**src/rtl/pq_shift_array.sv**
```systemverilog
// Register-array priority queue: slots kept sorted by ascending key,
// with one-cycle enqueue, dequeue and replace via compare-and-shift.
package pq_pkg;
    localparam int KEY_WIDTH   = 32;
    localparam int VAL_WIDTH   = 32;
    localparam int PQ_CAPACITY = 4;

    typedef struct packed {
        logic [KEY_WIDTH-1:0] key;
        logic [VAL_WIDTH-1:0] val;
    } kv_t;

    localparam logic [KEY_WIDTH-1:0] KEYINF   = '1;
    localparam kv_t                  KV_EMPTY = '{key: KEYINF, val: '0};
endpackage

module pq_shift_array
    import pq_pkg::*;
#(
    parameter int CAPACITY = pq_pkg::PQ_CAPACITY,
    parameter int CNT_W    = $clog2(CAPACITY + 1)
) (
    input  logic             clk,
    input  logic             rst,
    input  logic             enq,
    input  kv_t              kvi,
    input  logic             deq,
    output kv_t              kvo,
    output logic             full,
    output logic             empty,
    output logic [CNT_W-1:0] count
);

    kv_t              slot_q [CAPACITY];
    kv_t              slot_d [CAPACITY];
    logic [CNT_W-1:0] count_q;
    logic [CNT_W-1:0] count_d;

    kv_t              shf    [CAPACITY];
    logic [CNT_W-1:0] cnt_s;
    logic [CAPACITY-1:0] le;
    logic             enq_ok;
    logic             deq_ok;

    assign full  = (count_q == CNT_W'(CAPACITY));
    assign empty = (count_q == '0);
    assign count = count_q;
    assign kvo   = slot_q[0];

    assign deq_ok = deq && !empty;
    assign enq_ok = enq && (!full || deq_ok);

    // Dequeue is applied first; the enqueue then inserts into the shifted array.
    always_comb begin
        for (int i = 0; i < CAPACITY; i++) begin
            shf[i] = slot_q[i];
        end
        cnt_s = count_q;
        if (deq_ok) begin
            for (int i = 0; i < CAPACITY - 1; i++) begin
                shf[i] = slot_q[i+1];
            end
            shf[CAPACITY-1] = KV_EMPTY;
            cnt_s = count_q - 1'b1;
        end
    end

    // le[i]: valid entry that stays ahead of kvi (ties keep FIFO order).
    always_comb begin
        le = '0;
        for (int i = 0; i < CAPACITY; i++) begin
            le[i] = (CNT_W'(i) < cnt_s) && (shf[i].key <= kvi.key);
        end
    end

    always_comb begin
        for (int i = 0; i < CAPACITY; i++) begin
            slot_d[i] = shf[i];
        end
        count_d = cnt_s;
        if (enq_ok) begin
            count_d = cnt_s + 1'b1;
            for (int i = 0; i < CAPACITY; i++) begin
                if (le[i]) begin
                    slot_d[i] = shf[i];
                end else if (i == 0) begin
                    slot_d[i] = kvi;
                end else if (le[i-1]) begin
                    slot_d[i] = kvi;
                end else begin
                    slot_d[i] = shf[i-1];
                end
            end
        end
    end

    always_ff @(posedge clk) begin
        if (rst) begin
            for (int i = 0; i < CAPACITY; i++) begin
                slot_q[i] <= KV_EMPTY;
            end
            count_q <= '0;
        end else begin
            for (int i = 0; i < CAPACITY; i++) begin
                slot_q[i] <= slot_d[i];
            end
            count_q <= count_d;
        end
    end

endmodule

```
**config.mk**
```make
export PLATFORM = asap7
export DESIGN_NAME = pq_shift_array
export DESIGN_NICKNAME = d
export VERILOG_FILES = /design/src/rtl/pq_shift_array.sv
export SDC_FILE = /design/constraint.sdc
export NUM_CORES = 1
export LEC_CHECK = 0
export BUFFER_PORTS_ARGS = -buffer_cell BUFx2_ASAP7_75t_R
export CAP_MARGIN = 5
export CORE_ASPECT_RATIO = 0.8
export CORE_UTILIZATION = 60
export CORNER = TC
export CTS_CLUSTER_SIZE = 14
export DETAILED_ROUTE_END_ITERATION = 10
export PLACE_DENSITY_LB_ADDON = 0.25
export SLEW_MARGIN = 30
export SYNTH_ARGS = -nofsm -noshare
export SYNTH_HDL_FRONTEND = slang
export SYNTH_SLANG_ARGS = --single-unit
```
**constraint.sdc**
```tcl
# times in ps, capacitances in fF
create_clock -name clk -period 677 [get_ports clk]
set_input_delay 33.85 -clock clk [delete_from_list [all_inputs] [get_ports clk]]
set_output_delay 33.85 -clock clk [all_outputs]
set_load 1 [all_outputs]
```
==> results of run 1 <==
[layer usage]
layer  GRT usage, %  up-vias  routed length [um]
M1                -    10500                   -
M2             38.7    15800                3130
M3             31.7     3266                4390
M4             6.44      376                1840
M5             3.16       20                 331
M6            0.101        4                  15
M7            0.173        -                  11
[layout make-up]
type | instances | area, um^2 | share of cell area (%)
tap | 196 | 5.72 | 1.61
inverter | 203 | 9.00 | 2.54
timing repair buffer | 261 | 22.5 | 6.36
clock inverter | 1 | 0.117 | 0.0330
sequential | 259 | 75.5 | 21.3
multi-input combinational | 2119 | 234 | 66.2
clock buffer | 23 | 6.94 | 1.96
[power groups by stage]
| stage | Combinational, mW | Clock, mW | Sequential, mW |
|---|---|---|---|
| 2_1_floorplan | 0.382 | 0 | 0.532 |
| 5_1_grt | 0.468 | 0.412 | 0.524 |
| 3_5_place_dp | 0.437 | 0 | 0.536 |
| 6_report | 0.453 | 0.400 | 0.523 |
| 4_1_cts | 0.445 | 0.397 | 0.524 |
| 3_3_place_gp | 0.432 | 0 | 0.536 |
[worst paths after layout]
kind | start | endpoint | slack [ps] | depth (start not counted)
worst max-delay path | count[1] | slot_q[0][12] | 11 | 12
worst min-delay path | kvi[40] | slot_q[1][40] | 2 | 3
worst max register to register | count[1] | slot_q[0][12] | 11 | 12
worst min register to register | slot_q[3][4] | slot_q[3][4] | 71 | 2
[synth_stat cells (36+ instances only)]
library cell | count | area, um^2
AND2x2 | 107 | 9.36
AND4x1 | 55 | 5.61
DFFHQNx1 | 259 | 75.5
AOI211x1 | 37 | 6.47
AND3x1 | 234 | 20.5
OR3x1 | 86 | 7.52
NAND2x1 | 237 | 20.7
AO221x1 | 64 | 9.33
OR2x2 | 61 | 5.34
OR4x1 | 145 | 14.8
AO21x1 | 144 | 12.6
NOR2x1 | 112 | 9.80
OR5x1 | 41 | 4.78
XNOR2x2 | 71 | 11.4
OA211x2 | 117 | 13.6
AOI21x1 | 47 | 5.48
AO211x2 | 36 | 8.40
OAI21x1 | 48 | 5.60
AOI22x1 | 53 | 7.73
OA21x2 | 223 | 22.8
INVx1 | 202 | 8.84
AO22x1 | 38 | 4.99
BUFx2 | 280 | 20.4
OA31x2 | 36 | 7.87
[registers in the layout, summed over array words and instances (netlist names)]
register / flops
count: 3
slot_q: 256
[kinds of logic (layout without fill, tap and decap cells)]
logic type / Yosys count / after routing / synth area share (%)
adders and majority gates: 14 / 14 / 0.536
and+or+nand+nor: 1111 / 1111 / 30.2
AOI/OAI and AO/OA: 920 / 921 / 34.1
DFF: 259 / 259 / 22.0
xor gates and xnor gates: 73 / 73 / 3.42
buffers and inverters: 520 / 488 / 9.67
[metrics by stage]
| step | power (mW) | instance area [um^2] | util (%) | cells | worst slack (ps) |
|---|---|---|---|---|---|
| final | 1.38 | 354 | 63.0 | 3062 | 11.4 |
| after global routing | 1.40 | 354 | 63.0 | 3062 | 0.994 |
| after CTS | 1.37 | 352 | 62.7 | 3056 | 12.5 |
| after detailed placement | 0.973 | 341 | 60.8 | 2976 | 19.9 |
| after global placement | 0.968 | 341 | 60.8 | 2976 | 27.9 |
| after floorplan | 0.915 | 343 | - | 2897 | 146 |
[worst min-delay path, stage by stage]
cell and delay, ps:
BUFx2 24, AO22x1 26, OA22x2 25
[repair_timing]
| item | in CTS | in global routing |
|---|---|---|
| hold buffers | 56 | 0 |
| endpoints found under the hold margin | 87 | 0 |
| endpoints found under the setup margin | 0 | 42 |
| setup buffers | 0 | 0 |
| resized for setup | 0 | 2 |
==> reports/qor.csv, run 1 <==
metric,value,unit
run status,completed,
WP data arrival,742,ps
cell area after synthesis,343,um^2
Initial DRT Pass Iterations,6,
routed len/inst,3.17,um
setup TNS,0,ps
vias per cell,9.80,
Worst Tran Pin Value,217,ps
Min-Delay Path Class,in -> reg,
Clock Latency Late Sink,95,ps
Post-synth ARST share,0,%
Peak VDD IR,3270,uV
Die Y,23.4,um
vias in the first global route,26300,
Site Rows,78,
Crit. End Element,flop,
share of cells above drive strength 1,35.5,%
CTS max path bufs,3,
Fmax,1.50,GHz
final hold slack,2.03,ps
Slowest cell on crit path,AO211x2,
Root Buffer,BUFx8,
Pleak,317,nW
Clock Skew,10.4,ps
largest net degree at the start of global routing,227,
"commonest non-fill, non-tap cell in the layout",DFFHQNx1,
RSZ-0062 raised after global routing,false,
Final Hold Viols,0,
Pint,0.922,mW
Gate power share,32.9,%
final setup violating endpoints,0,
"FF+latch count, synth",259,
Avg Synthesized Cell Area,0.118,um^2
CP top delay family,simple AND/OR/NAND/NOR gates,
Worst Path Buf+Inv,3,
CP max stage delay,75,ps
part of the power in registers,38.0,%
Routed Antenna Nets,0,
CTS tree,done,
crit path cell chain,NAND3x2 -> BUFx6f -> AND3x1 -> NOR3x1 -> OR5x1 -> OR4x1 -> INVx1 -> AND4x1 -> AO211x2 -> BUFx6f -> AND3x1 -> OR2x2,
fillers,2899,
Main synth FF type,DFFHQNx1,
Initial DRC Count,838,
All-Layer GR Usage,16.4,%
Slew headroom,32.2,%
Vias,30000,
grt total ovfl,0,
first-pass GRT wire length,14400,um
H-tree Lvls,1,
Mapped Cells,2897,
fin. max-slew vios,0,
Die X-Extent,28.7,um
# nets final,2934,
Area Growth Syn to Fin,3.30,%
drt drc,0,
Power Density,3890,nW/um^2
TritonCTS Sinks,259,
core footprint,562,um^2
Synth Warn #,1,
Yosys cell types,46,
Tcrit/Tclk final,98.3,%
I/O pins,137,
P_sw,0.454,mW
most frequent cells in the layout,"DFFHQNx1 (259), NAND2x1 (237), AND3x1 (234), OA21x2 (223), INVx1 (200)",
CP Class,reg -> reg,
Startpoint Class,flop,
total CTS buffers,22,
ANT cells,0,
effective utilization at floorplan,61.0,%
syn_nets,2965,
Crit path required time,753,ps
clock network fraction of total power,29.1,%
crit path max fanout,82,
max-cap violations,0,
Worst-path clk slew,17,ps
Switching Fraction,33.0,%
sequential share of the synthesized area,22.0,%
final RePlAce weighted congestion,0.633,
IO buf count,136,
die area,671,um^2
DPL Wire Length,6130,um
drt total wl,9710,um
Final Critical Period,666,ps
No activity file was read; power rests on OpenSTA's default activity.
==> run 2, diff against run 1 <==
--- a/config.mk
+++ b/config.mk
@@ -10,6 +10,8 @@
 export CORE_ASPECT_RATIO = 0.8
 export CORE_UTILIZATION = 60
 export CORNER = TC
+export CTS_BUF_LIST = BUFx2_ASAP7_75t_R BUFx4_ASAP7_75t_R BUFx8_ASAP7_75t_R
+export CTS_CLUSTER_DIAMETER = 5
 export CTS_CLUSTER_SIZE = 14
 export DETAILED_ROUTE_END_ITERATION = 10
 export PLACE_DENSITY_LB_ADDON = 0.25
==> reports/qor.csv, run 2 (synthesis results as in run 1) <==
metric,value,unit
Final Critical Period,692,ps
RSZ-0062 raised after global routing,false,
DR WL M3,4390,um
largest reg by FF count,slot_q,
WP data arrival,766,ps
CTS tree,done,
Final Hold Viols,0,
run status,"complete, but fails checks",
core footprint,562,um^2
ANT cells,0,
Fmax,1.45,GHz
Die Y,23.4,um
routed len/inst,3.14,um
final RePlAce weighted congestion,0.633,
uppermost layer routed,M7,
vias in the first global route,26300,
most frequent cells in the layout,"DFFHQNx1 (259), NAND2x1 (237), AND3x1 (234), OA21x2 (223), INVx1 (200)",
Power Density,4080,nW/um^2
Final Core Density,63.4,%
Site Rows,78,
DPL Wire Length,6130,um
Initial DRT Pass Iterations,4,
effective utilization at floorplan,61.0,%
die area,671,um^2
Initial DRC Count,830,
I/O pins,137,
Vias,30000,
CP Class,reg -> reg,
IO buf count,136,
postcts setup bufs,0,
multi-input logic area,234,um^2
Clock Latency Late Sink,89,ps
All-Layer GR Usage,16.4,%
drt drc,0,
max reg flops,256,
Crit. End Element,flop,
"commonest non-fill, non-tap cell in the layout",DFFHQNx1,
wl on M2,3150,um
crit path max fanout,82,
Routed Antenna Nets,0,
Root Buffer,BUFx8,
drt total wl,9710,um
fin. max-slew vios,0,
total CTS buffers,43,
Crit path required time,751,ps
vias per cell,9.72,
M4 routed WL,1810,um
# nets final,2932,
pre-CTS setup slack,19.9,ps
worst setup margin,-15.0,ps
total area of sequential cells,75.5,um^2
H-tree Lvls,2,
Area Growth Syn to Fin,3.96,%
Startpoint Class,flop,
Min-Delay Path Class,in -> reg,
Peak VDD IR,2380,uV
Pleak,318,nW
max-cap violations,0,
Worst-path clk slew,17,ps
Die X-Extent,28.7,um
largest net degree at the start of global routing,227,
TritonCTS Sinks,259,
Slew headroom,20.9,%
CTS max path bufs,3,
first-pass GRT wire length,14400,um
Worst Tran Pin Value,253,ps
Tcrit/Tclk final,102,%
fillers,2921,
Clock Skew,6.65,ps
violated checks,setup timing,
final setup violating endpoints,53,
grt total ovfl,0,
share of cells above drive strength 1,36.1,%
[run 2: power breakdown]
| group | total, mW | switching [mW] | leakage [nW] | internal (mW) |
|---|---|---|---|---|
| Sequential | 0.522 | 0.0210 | 57.0 | 0.501 |
| Combinational | 0.451 | 0.250 | 247 | 0.201 |
| Clock | 0.479 | 0.217 | 14.2 | 0.261 |
| Total | 1.45 | 0.488 | 318 | 0.963 |
[run 2: repair_timing]
item / CTS / global route
endpoints found under the setup margin: 0 / 34
endpoints found under the hold margin: 67 / 0
resized for setup: 0 / 1
hold buffers: 33 / 0
[run 2: critical path: stages (launching register included)]
cell      delay, ps
DFFHQNx1         65
NAND3x2          23
BUFx6f           32
AO21x1           54
AO33x2           49
OR5x1            46
OR4x1            62
INVx1            26
AND4x1           57
AO211x2          78
BUFx6f           42
AND3x1           35
OR2x2            20
[run 2: area by class of cell]
class | count | area share (%)
clock inverter | 27 | 0.679
inverter | 203 | 2.52
multi-input combinational | 2119 | 65.7
clock buffer | 49 | 2.41
sequential | 259 | 21.2
timing repair buffer | 238 | 5.85
tap | 196 | 1.60
[run 2: metrics by stage]
step	power, mW	area [um^2]	setup TNS (ps)	std cells	hold WS [ps]
6_report	1.45	356	-364	3091	5.90
5_1_grt	1.49	356	0	3091	1.65
4_1_cts	1.44	355	0	3085	0.903
3_5_place_dp	0.973	341	0	2976	70.6
3_3_place_gp	0.968	341	0	2976	70.4
2_1_floorplan	0.915	343	0	2897	55.9
[run 2: path summary, 6_finish.rpt]
check	startpoint	end	slack, ps	cells after the start
hold reg to reg	slot_q[3][4]	slot_q[3][4]	71	2
hold / removal	kvi[12]	slot_q[0][12]	6	4
setup / recovery	count[0]	slot_q[0][16]	-15	12
setup reg to reg	count[0]	slot_q[0][16]	-15	12
[run 2: layer usage]
| metal | track usage, % | vias to the layer above |
|---|---|---|
| M1 | - | 10500 |
| M2 | 38.9 | 15900 |
| M3 | 31.3 | 3218 |
| M4 | 6.50 | 393 |
| M5 | 3.59 | 32 |
| M6 | 0.110 | 4 |
| M7 | 0.198 | - |
==> run 3, diff against run 2 <==
--- a/config.mk
+++ b/config.mk
@@ -5,6 +5,7 @@
 export SDC_FILE = /design/constraint.sdc
 export NUM_CORES = 1
 export LEC_CHECK = 0
+export ABC_AREA = 1
 export BUFFER_PORTS_ARGS = -buffer_cell BUFx2_ASAP7_75t_R
 export CAP_MARGIN = 5
 export CORE_ASPECT_RATIO = 0.8
==> reports/qor.csv, run 3 <==
metric,value,unit
run status,"complete, but fails checks",
violated checks,setup timing,
worst setup margin,-28.7,ps
final RePlAce weighted congestion,0.608,
Worst-path clk slew,14,ps
drt total wl,8890,um
biggest area consumer among synthesized cells,DFFHQNx1,
Die Y,24.2,um
Initial DRT Pass Iterations,4,
Synth Warn #,1,
largest reg by FF count,slot_q,
Crit path required time,748,ps
final setup violating endpoints,131,
WP data arrival,777,ps
cell area after synthesis,369,um^2
max-cap violations,0,
DPL Wire Length,5980,um
All-Layer GR Usage,14.7,%
vias in the first global route,26400,
IO buf count,136,
Yosys cell types,30,
Tot Pwr,2.45,mW
Crit. End Element,flop,
sequential share of the synthesized area,20.5,%
Clock Latency Late Sink,88,ps
share of cells above drive strength 1,19.5,%
routed len/inst,2.41,um
reg2reg path depth,17,
most frequent cells in the layout,"NAND2x1 (503), OAI21x1 (489), NOR2x1 (485), AOI21x1 (446), INVx1 (375)",
Final Critical Period,706,ps
syn_nets,3402,
total CTS buffers,44,
Area Growth Syn to Fin,6.38,%
setup TNS,-969,ps
ANT cells,0,
CP Class,reg -> reg,
Die X-Extent,29.7,um
crit path max fanout,77,
Pleak,305,nW
TritonCTS Sinks,259,
die area,719,um^2
Slew headroom,1.78,%
"commonest non-fill, non-tap cell in the layout",NAND2x1,
core footprint,606,um^2
CTS tree,done,
synth top area cells,"DFFHQNx1 (20%), OAI21x1 (15%), AOI21x1 (14%), NAND2x1 (12%), NOR2x1 (12%)",
Final Hold Viols,0,
Tcrit/Tclk final,104,%
M4 routed WL,1180,um
Root Buffer,BUFx8,
grt total ovfl,0,
wl on M2,3140,um
synth cell count leaders,"NAND2x1 (509), OAI21x1 (489), NOR2x1 (488)",
most frequent cell after synthesis,NAND2x1,
largest net degree at the start of global routing,154,
H-tree Lvls,2,
fillers,3256,
# nets final,3523,
Power Density,6250,nW/um^2
Routed Antenna Nets,0,
"FF+latch count, synth",259,
Post-synth ARST share,0,%
Site Rows,81,
Clock Skew,6.01,ps
Startpoint Class,flop,
DR WL M3,4360,um
fin. max-slew vios,0,
Mapped Cells,3334,
max reg flops,256,
Hold Path Stages,4,
Main synth FF type,DFFHQNx1,
Worst Tran Pin Value,314,ps
vias per cell,7.77,
Avg Synthesized Cell Area,0.111,um^2
Initial DRC Count,362,
post-synth top area share,20.5,%
first-pass GRT wire length,13800,um
Fmax,1.42,GHz
Peak VDD IR,2510,uV
drt drc,0,
Vias,28700,
effective utilization at floorplan,61.0,%
CTS max path bufs,3,
Min-Delay Path Class,in -> reg,
I/O pins,137,
## run 3: cell types whose count changed after synthesis, sizes merged, moves of 216 or more
cell,before,now
OA21,223,7
NOR2,112,506
OAI21,48,489
AND3,234,7
NAND2,238,513
AOI21,47,446
## run 3: power breakdown
group          switching [mW]  internal (mW)
registers              0.0476          0.574
clock network           0.213          0.277
logic                   0.887          0.456
total                    1.15           1.31
## run 3: layout make-up
type / instances / area (um^2) / area share (%)
multi-input combinational: 2449 / 256 / 65.2
sequential: 259 / 75.5 / 19.2
timing repair buffer: 318 / 26.9 / 6.85
inverter: 383 / 17.0 / 4.32
clock buffer: 54 / 9.24 / 2.35
tap: 203 / 5.92 / 1.51
clock inverter: 26 / 2.01 / 0.512
## run 3: what timing repair did
item | 4_1_cts | 5_1_grt
gates resized for setup | 0 | 21
hold buffers | 121 | 0
endpoints found under the setup margin | 0 | 253
setup buffers | 0 | 4
hold endpoints to repair | 176 | 0
## run 3: path summary, 6_finish.rpt
check / from / endpoint / slack, ps
min: kvi[42] / slot_q[0][42] / 4
max: count[1] / slot_q[1][62] / -29
max reg2reg: count[1] / slot_q[1][62] / -29
min reg2reg: slot_q[2][16] / slot_q[1][16] / 76
## run 3: logic make-up after synthesis
kind of cell,after synthesis,synth area share (%)
DFF,259,20.5
xor gates and xnor gates,63,2.74
and+or+nand+nor,1292,32.9
adders and majority gates,10,0.355
AOI/OAI and AO/OA,1084,33.2
buffers and inverters,626,10.3
## run 3: stage by stage
stage,cells,hold WS (ps),area (um^2),utilization (%),setup slack (ps)
floorplan,3334,40.0,369,-,159
global placement,3484,67.1,371,61.2,65.4
detailed placement,3486,67.9,371,61.3,42.4
CTS,3687,0.0497,391,64.6,42.9
global route,3692,0.547,393,64.8,-21.4
finish,3692,4.02,393,64.8,-28.7
## run 3: routing by layer
layer / global-route usage [%] / share of wire, % / vias up
M5: 2.36 / 2.3 / 0
M1: - / - / 10900
M4: 3.29 / 13 / 208
M6: 0 / 0 / 0
M2: 35.3 / 35 / 15600
M7: 0 / 0 / -
M3: 30.3 / 49 / 2003
## run 3: critical path, cell delays in order, from the launching register on
cell	delay (ps)
DFFHQNx1	61
NAND2x1	20
OAI21x1	43
BUFx24	45
NOR2x2	43
AOI21x1	38
INVx1	37
NAND2x1	18
AO21x1	22
AOI211x1	13
NAND2x1	28
NOR2x1	22
INVx1	15
OAI21x1	19
NAND2x2	20
BUFx10	31
NOR2x1	37
OAI21x1	20
